`src/rtl/wakeup_scheduler.sv`:
```
// Purpose: shares one delay-wakeup shift-register timer among NUM_REQ requesters (round-robin, clamp, watchdog).
// Latency: gnt 1 cycle after req is sampled, tmr_load 1 cycle later, wake 1 cycle after tmr_valid (or watchdog expiry).
// Backpressure: one request is served at a time; req is sampled only in IDLE, so other requesters hold until granted.
module wakeup_scheduler #(
   parameter int NUM_REQ    = 4,
   parameter int DLAY_LEN   = 8,
   parameter int CNT_W      = 4,
   parameter int WDOG_SLACK = 2
) (
   input  logic                        clk,
   input  logic                        rst,
   input  logic [NUM_REQ-1:0]          req,
   input  logic [NUM_REQ*CNT_W-1:0]    req_dly,
   output logic [NUM_REQ-1:0]          gnt,
   output logic [NUM_REQ-1:0]          wake,
   output logic                        wake_err,
   output logic                        sat_err,
   output logic                        busy,
   output logic [$clog2(NUM_REQ)-1:0]  cur_id,
   output logic                        tmr_load,
   output logic [DLAY_LEN-1:0]         tmr_wdy,
   input  logic                        tmr_valid
);

   localparam int ID_W   = $clog2(NUM_REQ);
   localparam int WD_LIM = DLAY_LEN + WDOG_SLACK;
   localparam int WD_W   = $clog2(WD_LIM + 1);
   localparam logic [CNT_W-1:0] DLY_MAX = CNT_W'(DLAY_LEN);

   // GRANT is the cycle gnt is visible; LOAD is the cycle tmr_load is visible.
   typedef enum logic [2:0] {
      S_IDLE,
      S_GRANT,
      S_LOAD,
      S_WAIT,
      S_DONE
   } state_t;

   state_t            state;
   logic [ID_W-1:0]   last_gnt;
   logic [CNT_W-1:0]  dly_q;
   logic [WD_W-1:0]   wdog;

   logic              win_vld;
   logic [ID_W-1:0]   win_id;
   logic [CNT_W-1:0]  win_dly;

   // Round-robin pick: first set req bit searching upward from last_gnt+1.
   always_comb begin
      win_vld = 1'b0;
      win_id  = '0;
      for (int k = 1; k <= NUM_REQ; k++) begin
         if (!win_vld && req[(int'(last_gnt) + k) % NUM_REQ]) begin
            win_vld = 1'b1;
            win_id  = ID_W'((int'(last_gnt) + k) % NUM_REQ);
         end
      end
      win_dly = req_dly[int'(win_id)*CNT_W +: CNT_W];
   end

   // Control FSM; every output is a register written on the transition into the cycle it marks.
   always_ff @(posedge clk or posedge rst) begin
      if (rst) begin
         state    <= S_IDLE;
         last_gnt <= ID_W'(NUM_REQ - 1);
         dly_q    <= '0;
         wdog     <= '0;
         gnt      <= '0;
         wake     <= '0;
         wake_err <= 1'b0;
         sat_err  <= 1'b0;
         busy     <= 1'b0;
         cur_id   <= '0;
         tmr_load <= 1'b0;
         tmr_wdy  <= '0;
      end else begin
         gnt      <= '0;
         wake     <= '0;
         wake_err <= 1'b0;
         sat_err  <= 1'b0;
         tmr_load <= 1'b0;
         tmr_wdy  <= '0;
         case (state)
            S_IDLE: begin
               if (win_vld) begin
                  state  <= S_GRANT;
                  cur_id <= win_id;
                  gnt    <= NUM_REQ'(1) << win_id;
                  busy   <= 1'b1;
                  // Delays beyond the shift-register length are clamped and flagged.
                  if (win_dly > DLY_MAX) begin
                     dly_q   <= DLY_MAX;
                     sat_err <= 1'b1;
                  end else begin
                     dly_q   <= win_dly;
                  end
               end
            end
            S_GRANT: begin
               if (dly_q == '0) begin
                  // Zero delay never touches the timer.
                  state <= S_DONE;
                  wake  <= NUM_REQ'(1) << cur_id;
               end else begin
                  state    <= S_LOAD;
                  tmr_load <= 1'b1;
                  tmr_wdy  <= DLAY_LEN'(1) << (dly_q - 1'b1);
               end
            end
            S_LOAD: begin
               state <= S_WAIT;
               wdog  <= '0;
            end
            S_WAIT: begin
               // tmr_valid takes priority over a coincident watchdog expiry.
               if (tmr_valid) begin
                  state <= S_DONE;
                  wake  <= NUM_REQ'(1) << cur_id;
               end else if (wdog == WD_W'(WD_LIM - 1)) begin
                  state    <= S_DONE;
                  wake     <= NUM_REQ'(1) << cur_id;
                  wake_err <= 1'b1;
               end else begin
                  wdog <= wdog + 1'b1;
               end
            end
            S_DONE: begin
               state    <= S_IDLE;
               busy     <= 1'b0;
               last_gnt <= cur_id;
            end
            default: begin
               state <= S_IDLE;
               busy  <= 1'b0;
            end
         endcase
      end
   end

endmodule

```
`config.mk`:
```
export PLATFORM = asap7
export DESIGN_NAME = wakeup_scheduler
export DESIGN_NICKNAME = d
export VERILOG_FILES = /design/src/rtl/wakeup_scheduler.sv
export SDC_FILE = /design/constraint.sdc
export NUM_CORES = 1
export LEC_CHECK = 0
export BUFFER_PORTS_ARGS = -buffer_cell BUFx2_ASAP7_75t_R
export CORE_ASPECT_RATIO = 1.4
export CORE_MARGIN = 1
export CORE_UTILIZATION = 59
export CORNER = TC
export CTS_CLUSTER_SIZE = 28
export DETAILED_ROUTE_END_ITERATION = 6
export PLACE_DENSITY = 0.91
export SLEW_MARGIN = 20
export SYNTH_ARGS = -nofsm -noshare
export SYNTH_HDL_FRONTEND = slang
export SYNTH_SLANG_ARGS = --single-unit
```
`constraint.sdc`:
```
# times in ps, capacitances in fF
create_clock -name clk -period 520 [get_ports clk]
set_clock_uncertainty 15 [all_clocks]
set_input_delay 104 -clock clk [delete_from_list [all_inputs] [get_ports clk]]
set_output_delay 104 -clock clk [all_outputs]
set_load 1 [all_outputs]
```
==> impl_metrics.csv, run 1 <==
group,metric,value,unit
clock_network,insertion_delay,51,ps
place,place_hpwl,372,µm
setup_path,path_buf_inv,1,
setup_path,r2r_end,"sat_err$_DFF_PP0_",
floorplan,die_w,7.79,µm
finish,n_fill_cell,229,
global_route,grt_pass1_vias,1891,
sta,fmax,3080,MHz
global_route,grt_max_degree,19,
logic_synthesis,ys.warnings.count,1,
detailed_routing,post_drt_via_cell_ratio,5.87,
clock_network,clk_pin_slew_worst_paths,31,ps
detailed_routing,wl_m2,127,µm
power_and_ir_drop,powerDensity,9900,mW/mm²
logic_synthesis,synth_cells,187,
global_route,grt_pass1_wl,755,µm
clock_network,cts_setup_buffers,0,
power_and_ir_drop,ir_drop,4320,µV
floorplan,io_pins,45,
finish,drive_gt1_share,36.2,%
setup_path,crit_path_end_kind,"register",
setup_path,worstPathMaxFanout,10,
floorplan,core-area,44.8,µm²
place,port_buffers,44,
floorplan,die_h,10.1,µm
setup_path,reg2reg_depth,6,
finish,diodes,0,
clock_network,cts_tree,"done",
finish,post-route-util,76.6,%
sta,setup_viol,0,
worst_hold_path,min_path_type,"reg2reg",
logic_synthesis,yosysSeqAreaShare,48.0,%
sta,worst_slack,195,ps
worst_hold_path,min-delay-start,"wdog[3]$_DFFE_PP0P_",
detailed_routing,firstDrtPassIters,3,
power_and_ir_drop,total_leakage_power,0.0209,µW
setup_path,crit_slowest_cell,"DFFASRHQNx1",
detailed_routing,drc_errors,0,
sta,worstMarginPinSlew,158,ps
setup_path,r2r_slack,195,ps
clock_network,postCtsHoldBufs,0,
job,maxCapViolCount,0,
logic_synthesis,synthArstFlopShare,100,%
finish,final_common_cell,"BUFx2",
global_route,grt-ovfl-total,0,
worst_hold_path,hold_end,"wdog[3]$_DFFE_PP0P_",
sta,period_share,62.4,%
setup_path,r2r_start,"last_gnt[1]$_DFFE_PP1P_",
detailed_routing,wirelength,442,µm
clock_network,cts_resized,0,
finish,fin_nets,290,
sta,rsz0062_at_grt,"no",
detailed_routing,vias,1914,
clock_network,h-tree-depth,2,
finish,area.growth.synth_to_final,24.2,%
sta,relSlewSlack,50.7,%
logic_synthesis,ys_ff_latch,35,
setup_path,required,539,ps
clock_network,cts.sinks,35,
sta,finalMaxSlewViolations,0,
run_status,status,"complete, no violations",
setup_path,crit_family,"compound AO/OA/AOI/OAI gates",
setup_path,critPathLaunchType,"register",
detailed_routing,ant_nets,0,
logic_synthesis,synth_flop_cell,"DFFASRHQNx1",
setup_path,worstSetupPathType,"reg2reg",
finish,final_cell_mix,"BUFx2, INVx1, DFFASRHQNx1, TIEHIx1, AND3x1",
setup_path,slowest_delay,82,ps
detailed_routing,route.m4.wl,55,µm
clock_network,cts-root-buf,"BUFx2",
floorplan,initial_utilization,61.7,%
clock_network,cts_buffer_depth,2,
logic_synthesis,yosysUniqueCellTypes,29,
setup_path,cp_cell_sequence,"INVx1, OAI21x1, OAI21x1, AO211x2, OA31x2, OA31x2",
place,place.gp.congestion,0.527,
place,dp_slack,158,ps
sta,hold_viol,0,
logic_synthesis,syn_avg_cell_area,0.148,µm²
sta,fin_crit,325,ps
logic_synthesis,netlist_area,27.6,µm²
floorplan,fp-row-count,29,
detailed_routing,wl_m3,244,µm
setup_path,cp.arrival,343,ps
sta,setup_tns,0,ps
detailed_routing,drt_iter0_markers,47,
global_route,grtUsageTotal,7.43,%
detailed_routing,wire_per_inst,1.36,µm
clock_network,cts-buffers-inserted,5,
worst_hold_path,holdPathStages,1,
floorplan,die_area,78.6,µm²
[area by class of cell]
class	count	area (µm²)	share of cell area (%)
clock buffer	8	0.714	2.08
tap	58	1.69	4.93
tie	35	1.53	4.46
timing repair buffer	45	3.30	9.60
multi-input combinational	106	12.1	35.3
inverter	39	1.72	5.01
sequential	35	13.3	38.7
[cell families (layout without fill, tap and decap cells)]
family / count (synthesis) / count (layout) / synth area share (%)
buf+inv: 45 / 92 / 8.07
compound gates: 46 / 46 / 24.0
other cells: 1 / 35 / 0.158
flops: 35 / 35 / 48.0
simple gates: 60 / 60 / 19.8
[cell usage after synthesis, types with 2 or more instances]
cell	n	area share (%)
AND2x2	13	4.1
AND3x1	19	6.0
AND3x2	3	1.1
AND4x1	3	1.1
AND5x1	3	1.3
AO211x2	5	4.2
AO21x1	7	2.2
AO22x1	2	0.95
AO31x2	3	2.5
AOI21x1	3	1.3
BUFx2	5	1.3
DFFASRHQNx1	35	48
INVx1	38	6.0
NAND2x1	7	2.2
NOR2x1	6	1.9
OA211x2	5	2.1
OA21x2	8	3.0
OA31x2	5	4.0
OAI21x1	5	2.1
OR3x1	3	0.95
[where the power goes]
| group | switching [µW] | total, µW | internal [µW] | leakage [µW] |
|---|---|---|---|---|
| registers | 30.0 | 129 | 99.1 | 0.00550 |
| clock network | 23.9 | 45.5 | 21.5 | 0.000784 |
| logic | 85.4 | 165 | 79.9 | 0.0146 |
[stage by stage]
step | cells | hold WS (ps) | instance area, µm² | total power, µW
floorplan | 221 | 43.0 | 29.1 | 272
global placement | 318 | 45.7 | 33.6 | 292
detailed placement | 318 | 46.6 | 33.6 | 296
CTS | 326 | 44.9 | 34.3 | 340
global route | 326 | 46.6 | 34.3 | 353
finish | 326 | 44.6 | 34.3 | 340
[sequential cells by signal, summed over array words and instances, names as in the netlist, 2 cells and up]
register	count
cur_id	2
dly_q	4
gnt	4
last_gnt	2
state	3
tmr_wdy	8
wake	4
wdog	4
[layer usage]
layer | vias up | share of wire (%) | track usage [%]
M2 | 1020 | 29 | 12.3
M6 | 0 | 0 | 0
M3 | 120 | 55 | 17.3
M4 | 18 | 12 | 3.51
M1 | 756 | - | -
M5 | 0 | 3.4 | 3.00
M7 | - | 0 | 0
[worst max path at each step]
stage,slack [ps],from,depth (start not counted),end
after global placement,162,req[3],6,sat_err$_DFF_PP0_
after global routing,187,last_gnt[1]$_DFFE_PP1P_,6,sat_err$_DFF_PP0_
after detailed placement,158,req[3],6,sat_err$_DFF_PP0_
after floorplan,200,req[1],6,sat_err$_DFF_PP0_
final,195,last_gnt[1]$_DFFE_PP1P_,6,sat_err$_DFF_PP0_
after CTS,198,last_gnt[1]$_DFFE_PP1P_,6,sat_err$_DFF_PP0_
Note: power is estimated with default switching activity, not from simulation.
==> run 2: changes to the inputs <==
--- a/config.mk
+++ b/config.mk
@@ -8,11 +8,11 @@
 export BUFFER_PORTS_ARGS = -buffer_cell BUFx2_ASAP7_75t_R
 export CORE_ASPECT_RATIO = 1.4
 export CORE_MARGIN = 1
-export CORE_UTILIZATION = 59
+export CORE_UTILIZATION = 55
 export CORNER = TC
 export CTS_CLUSTER_SIZE = 28
 export DETAILED_ROUTE_END_ITERATION = 6
-export PLACE_DENSITY = 0.91
+export PLACE_DENSITY = 0.86
 export SLEW_MARGIN = 20
 export SYNTH_ARGS = -nofsm -noshare
 export SYNTH_HDL_FRONTEND = slang
==> constraint.sdc (replaced) <==
# times in ps, capacitances in fF
create_clock -name clk -period 300 [get_ports clk]
set_clock_uncertainty 15 [all_clocks]
set_input_delay 60 -clock clk [delete_from_list [all_inputs] [get_ports clk]]
set_output_delay 60 -clock clk [all_outputs]
set_load 1 [all_outputs]
==> run 2 against run 1 <==
  * Sequential power grew 65%
  * Sequential share of layout area decreased by 1.2 points
  * Non-clock buffer count rose by 12
  * Power rose by 79%
  * Global-route usage is 0.31 points lower
  * Critical path type unchanged
==> impl_metrics.csv, run 2 (same netlist as run 1, synthesis figures left out) <==
group,metric,value,unit
run_status,status,"complete, no violations",
floorplan,die_area,83.0,µm²
setup_path,r2r_start,"last_gnt[1]$_DFFE_PP1P_",
detailed_routing,drt_iter0_markers,26,
power_and_ir_drop,powerDensity,17200,mW/mm²
power_and_ir_drop,swShare,41.0,%
detailed_routing,route.m4.wl,50,µm
sta,worstMarginPinSlew,120,ps
power_and_ir_drop,p_seq_share,34.9,%
power_and_ir_drop,p_clk_share,10.3,%
floorplan,die_h,10.4,µm
global_route,grt-ovfl-total,0,
finish,largest_register_ffs,8,
setup_path,required,320,ps
clock_network,h-tree-depth,2,
detailed_routing,post_drt_via_cell_ratio,5.72,
floorplan,fp-row-count,30,
clock_network,cts-root-buf,"BUFx2",
floorplan,die_w,7.99,µm
clock_network,clk_pin_slew_worst_paths,30,ps
setup_path,r2r_slack,0.9,ps
power_and_ir_drop,p_int,359,µW
finish,fin_nets,302,
setup_path,r2r_end,"sat_err$_DFF_PP0_",
sta,rsz0062_at_grt,"yes",
detailed_routing,wl_m3,248,µm
setup_path,worstPathMaxFanout,7,
setup_path,crit_slowest_cell,"DFFASRHQNx1",
finish,drive_gt1_share,39.1,%
sta,hold_viol,0,
detailed_routing,vias,1939,
finish,n_fill_cell,227,
power_and_ir_drop,ir_drop,3750,µV
sta,fin_crit,299,ps
worst_hold_path,holdPathStages,3,
finish,diodes,0,
global_route,grtUsageTotal,7.12,%
finish,stdcell_area,35.4,µm²
worst_hold_path,min_path_type,"in2reg",
setup_path,cp_cell_sequence,"BUFx3, OA31x2, OAI21x1, BUFx6f, AO211x2, AND3x1, OA31x2",
finish,area.growth.synth_to_final,28.1,%
detailed_routing,wirelength,464,µm
detailed_routing,drc_errors,0,
finish,top_register,"tmr_wdy",
place,port_buffers,44,
power_and_ir_drop,switchingPower,250,µW
place,place.gp.congestion,0.521,
sta,finalMaxSlewViolations,0,
floorplan,initial_utilization,57.5,%
floorplan,core-area,48.1,µm²
detailed_routing,wl_m2,149,µm
finish,final_cell_mix,"BUFx2, INVx1, DFFASRHQNx1, TIEHIx1, AND3x1",
worst_hold_path,hold_end,"wake_err$_DFF_PP0_",
setup_path,critPathLaunchType,"register",
sta,relSlewSlack,62.6,%
place,placed_area,34.6,µm²
setup_path,worstSetupPathType,"reg2reg",
job,maxCapViolCount,0,
setup_path,slowest_delay,78,ps
finish,multi_input_area,12.1,µm²
finish,regArea,13.3,µm²
finish,post-route-util,73.6,%
clock_network,cts_tree,"done",
sta,setup_viol,0,
global_route,grt_max_degree,24,
global_route,grt_pass1_vias,1843,
setup_path,crit_path_end_kind,"register",
sta,period_share,99.7,%
setup_path,cp.arrival,319,ps
setup_path,cpMostUsedCell,"OA31x2",
clock_network,insertion_delay,50,ps
power_and_ir_drop,combPwrFrac,54.8,%
detailed_routing,ant_nets,0,
clock_network,postCtsHoldBufs,0,
sta,fmax,3340,MHz
detailed_routing,firstDrtPassIters,2,
power_and_ir_drop,total_power,609,µW
floorplan,io_pins,45,
worst_hold_path,min-delay-start,"tmr_valid",
clock_network,cts.sinks,35,
detailed_routing,wire_per_inst,1.37,µm
place,place_hpwl,377,µm
clock_network,cts_buffer_depth,2,
finish,final_common_cell,"BUFx2",
power_and_ir_drop,total_leakage_power,0.0223,µW
clock_network,cts-buffers-inserted,5,
global_route,grt_pass1_wl,776,µm
setup_path,reg2reg_depth,7,
==> run 2: changes by cell type in the layout (fill, tap and decap cells not counted), sizes merged <==
cell  delta
BUF     +10
INV      +1
==> run 2: area by class of cell <==
type / count / share of cell area, %
well taps: 60 / 4.94
inverters: 39 / 4.90
flip-flops and latches: 35 / 37.5
multi-input cells: 106 / 34.2
tie cells: 35 / 4.32
repair buffers: 57 / 12.7
clock buffers: 6 / 1.24
clock inverters: 1 / 0.206
==> run 2: per-layer routing <==
layer | up-vias | global-route usage [%] | share of wire (%)
M6 | 0 | 0 | 0
M1 | 779 | - | -
M7 | - | 0 | 0
M4 | 13 | 2.93 | 11
M5 | 0 | 3.12 | 3.2
M3 | 132 | 15.0 | 53
M2 | 1015 | 13.7 | 32
==> run 2: through the flow <==
stage | setup TNS, ps | setup WS, ps | hold slack (ps) | instances
after floorplan | 0 | 0.605 | 43.0 | 221
after global placement | -1.39 | -1.39 | 44.9 | 329
after detailed placement | -6.01 | -6.01 | 45.2 | 329
after CTS | 0 | 0.757 | 14.2 | 337
after global routing | -4.23 | -4.23 | 14.5 | 339
final | 0 | 0.941 | 15.5 | 339
==> run 2: worst max-delay path, delay by kind of cell (launching register included) <==
kind / cells / cell delay (ps)
buffers and inverters: 2 / 53
and+or+nand+nor: 1 / 30
AOI/OAI and AO/OA: 4 / 107
DFF: 1 / 78
==> run 2: how the worst max path moves through the flow <==
stage,from,endpoint,slack [ps]
final,last_gnt[1]$_DFFE_PP1P_,sat_err$_DFF_PP0_,0.9
after detailed placement,req[3],sat_err$_DFF_PP0_,-6
after global placement,req[3],sat_err$_DFF_PP0_,-1
after global routing,last_gnt[1]$_DFFE_PP1P_,sat_err$_DFF_PP0_,-4
after floorplan,last_gnt[1]$_DFFE_PP1P_,sat_err$_DFF_PP0_,0.6
after CTS,last_gnt[1]$_DFFE_PP1P_,sat_err$_DFF_PP0_,0.8
==> run 2: repair_timing <==
item | 4_1_cts | 5_1_grt
cloned | 0 | 1
pin swaps | 1 | 2
setup endpoints to repair | 1 | 4
gates resized for setup | 0 | 1
setup buffers | 1 | 1
==> run 2: power groups by stage <==
| stage | Combinational (µW) | Clock, µW | Sequential [µW] |
|---|---|---|---|
| floorplan | 262 | 0 | 209 |
| global placement | 319 | 0 | 215 |
| detailed placement | 324 | 0 | 215 |
| CTS | 329 | 63.5 | 212 |
| global route | 350 | 67.2 | 216 |
| finish | 334 | 62.8 | 213 |
==> run 3: changes to the inputs <==
--- a/config.mk
+++ b/config.mk
@@ -6,9 +6,11 @@
 export NUM_CORES = 1
 export LEC_CHECK = 0
 export BUFFER_PORTS_ARGS = -buffer_cell BUFx2_ASAP7_75t_R
+export CELL_PAD_IN_SITES_DETAIL_PLACEMENT = 0
+export CELL_PAD_IN_SITES_GLOBAL_PLACEMENT = 1
 export CORE_ASPECT_RATIO = 1.4
 export CORE_MARGIN = 1
-export CORE_UTILIZATION = 55
+export CORE_UTILIZATION = 44
 export CORNER = TC
 export CTS_CLUSTER_SIZE = 28
 export DETAILED_ROUTE_END_ITERATION = 6
==> run 3 against run 2 <==
  * Core utilization fell by 15 points
  * Fmax rose by 0.43%
  * Final area rose by 1.6%
  * Flip-flop and latch count did not move
  * Critical path depth fell by 1
  * Clock-buffer cell count rose by 1
  * Cell count rose by 2.7%
  * Die area rose by 19%
  * Largest cell class unchanged
==> impl_metrics.csv, run 3 (same netlist as run 1, synthesis figures left out) <==
group,metric,value,unit
setup_path,r2r_end,"sat_err$_DFF_PP0_",
floorplan,fp-row-count,34,
clock_network,cts.sinks,35,
power_and_ir_drop,powerDensity,17600,mW/mm²
setup_path,required,321,ps
sta,whs,12.9,ps
worst_hold_path,min-delay-start,"tmr_valid",
sta,fmax,3360,MHz
setup_path,critPathLaunchType,"register",
setup_path,r2r_slack,2,ps
finish,final_common_cell,"BUFx2",
worst_hold_path,hold_end,"wake_err$_DFF_PP0_",
sta,relSlewSlack,60.9,%
sta,rsz0062_at_grt,"yes",
finish,final_cell_mix,"BUFx2, INVx1, DFFASRHQNx1, TIEHIx1, AND3x1",
setup_path,reg2reg_depth,6,
floorplan,io_pins,45,
power_and_ir_drop,total_leakage_power,0.0228,µW
place,place_hpwl,384,µm
sta,hold_viol,0,
finish,post-route-util,59.0,%
global_route,grt_pass1_vias,1794,
sta,period_share,99.3,%
finish,stdcell_area,36.0,µm²
finish,drive_gt1_share,39.3,%
finish,diodes,0,
clock_network,cts-buffers-inserted,5,
sta,setup_tns,0,ps
power_and_ir_drop,total_power,632,µW
job,maxCapViolCount,0,
detailed_routing,drc_errors,0,
floorplan,die_w,8.70,µm
finish,fin_nets,302,
run_status,status,"complete, no violations",
detailed_routing,vias,1859,
detailed_routing,wirelength,465,µm
power_and_ir_drop,ir_drop,3310,µV
detailed_routing,wl_m3,250,µm
floorplan,core-area,61.0,µm²
worst_hold_path,min_path_type,"in2reg",
detailed_routing,ant_nets,0,
clock_network,cts-root-buf,"BUFx2",
floorplan,initial_utilization,45.3,%
detailed_routing,firstDrtPassIters,5,
place,placed_area,34.9,µm²
detailed_routing,wire_per_inst,1.34,µm
setup_path,cp.arrival,319,ps
finish,area.growth.synth_to_final,30.1,%
setup_path,worstPathMaxFanout,7,
clock_network,clk_pin_slew_worst_paths,32,ps
clock_network,cts_tree,"done",
clock_network,insertion_delay,52,ps
setup_path,r2r_start,"last_gnt[1]$_DFFE_PP1P_",
detailed_routing,wl_m2,160,µm
place,place.gp.congestion,0.502,
sta,finalMaxSlewViolations,0,
finish,largest_register_ffs,8,
global_route,grt_max_degree,24,
sta,worstMarginPinSlew,125,ps
detailed_routing,drt_iter0_markers,32,
sta,fin_crit,298,ps
worst_hold_path,holdPathStages,3,
clock_network,h-tree-depth,2,
place,port_buffers,44,
setup_path,crit_path_end_kind,"register",
global_route,grtUsageTotal,6.09,%
setup_path,worstSetupPathType,"reg2reg",
finish,top_register,"tmr_wdy",
clock_network,cts_buffer_depth,2,
global_route,grt_pass1_wl,776,µm
detailed_routing,post_drt_via_cell_ratio,5.34,
global_route,grt-ovfl-total,0,
sta,setup_viol,0,
floorplan,die_area,99.0,µm²
floorplan,die_h,11.4,µm
detailed_routing,route.m4.wl,37,µm
-- run 3: changes by cell type in the layout (fill, tap and decap cells not counted) --
cell / previous run / this run
BUFx2: 51 / 49
AO221x1: 1 / 0
AO221x2: 0 / 1
BUFx10: 0 / 1
BUFx3: 9 / 10
BUFx8: 0 / 1
INVx1: 37 / 38
INVx2: 2 / 1
-- run 3: stage by stage --
stage / cells / worst slack [ps]
floorplan: 221 / 0.605
global placement: 338 / -1.63
detailed placement: 338 / -6.62
CTS: 347 / 1.13
global route: 348 / -2.75
finish: 348 / 2.23
-- run 3: what timing repair did --
action | CTS | global route
setup buffers | 1 | 1
resized for setup | 1 | 0
endpoints found under the setup margin | 1 | 3
pin swaps | 1 | 0
hold buffers | 0 | 0
gates cloned | 0 | 0
-- run 3: final cells by class --
type | instances | area, µm²
Fill cell | 339 | 25.0
Sequential cell | 35 | 13.3
Multi-Input combinational cell | 106 | 12.1
Timing Repair Buffer | 57 | 4.52
Tap cell | 68 | 1.98
Inverter | 39 | 1.72
Tie cell | 35 | 1.53
Clock buffer | 7 | 0.744
Clock inverter | 1 | 0.0729
-- run 3: report_power, final --
group	total, µW	switching, µW	internal (µW)	leakage, µW
combinational	329	163	166	0.0163
sequential	215	43.2	172	0.00550
clock	88.6	45.3	43.3	0.000964
-- run 3: critical path, stage by stage, from the launching register on --
cell	delay (ps)
DFFASRHQNx1	76
INVx1	28
AND3x2	43
OA21x2	35
AND2x2	24
OA31x2	29
OA31x2	29
-- run 3: how the worst max path moves through the flow --
| stage | slack, ps | start | cells after the start | end |
|---|---|---|---|---|
| after detailed placement | -7 | req[3] | 7 | sat_err$_DFF_PP0_ |
| after floorplan | 0.6 | last_gnt[1]$_DFFE_PP1P_ | 6 | sat_err$_DFF_PP0_ |
| after global placement | -2 | req[3] | 7 | sat_err$_DFF_PP0_ |
| after CTS | 1 | last_gnt[0]$_DFFE_PP1P_ | 7 | sat_err$_DFF_PP0_ |
| final | 2 | last_gnt[1]$_DFFE_PP1P_ | 6 | sat_err$_DFF_PP0_ |
| after global routing | -3 | last_gnt[1]$_DFFE_PP1P_ | 6 | sat_err$_DFF_PP0_ |
-- run 3: routing by layer --
metal  vias to the layer above  part of all wire, %  GRT usage [%]
M5                           0                  3.7           1.94
M4                          17                  8.0           2.64
M1                         780                    -              -
M3                          71                   54           13.6
M6                           0                    0              0
M7                           -                    0              0
M2                         991                   34           11.5
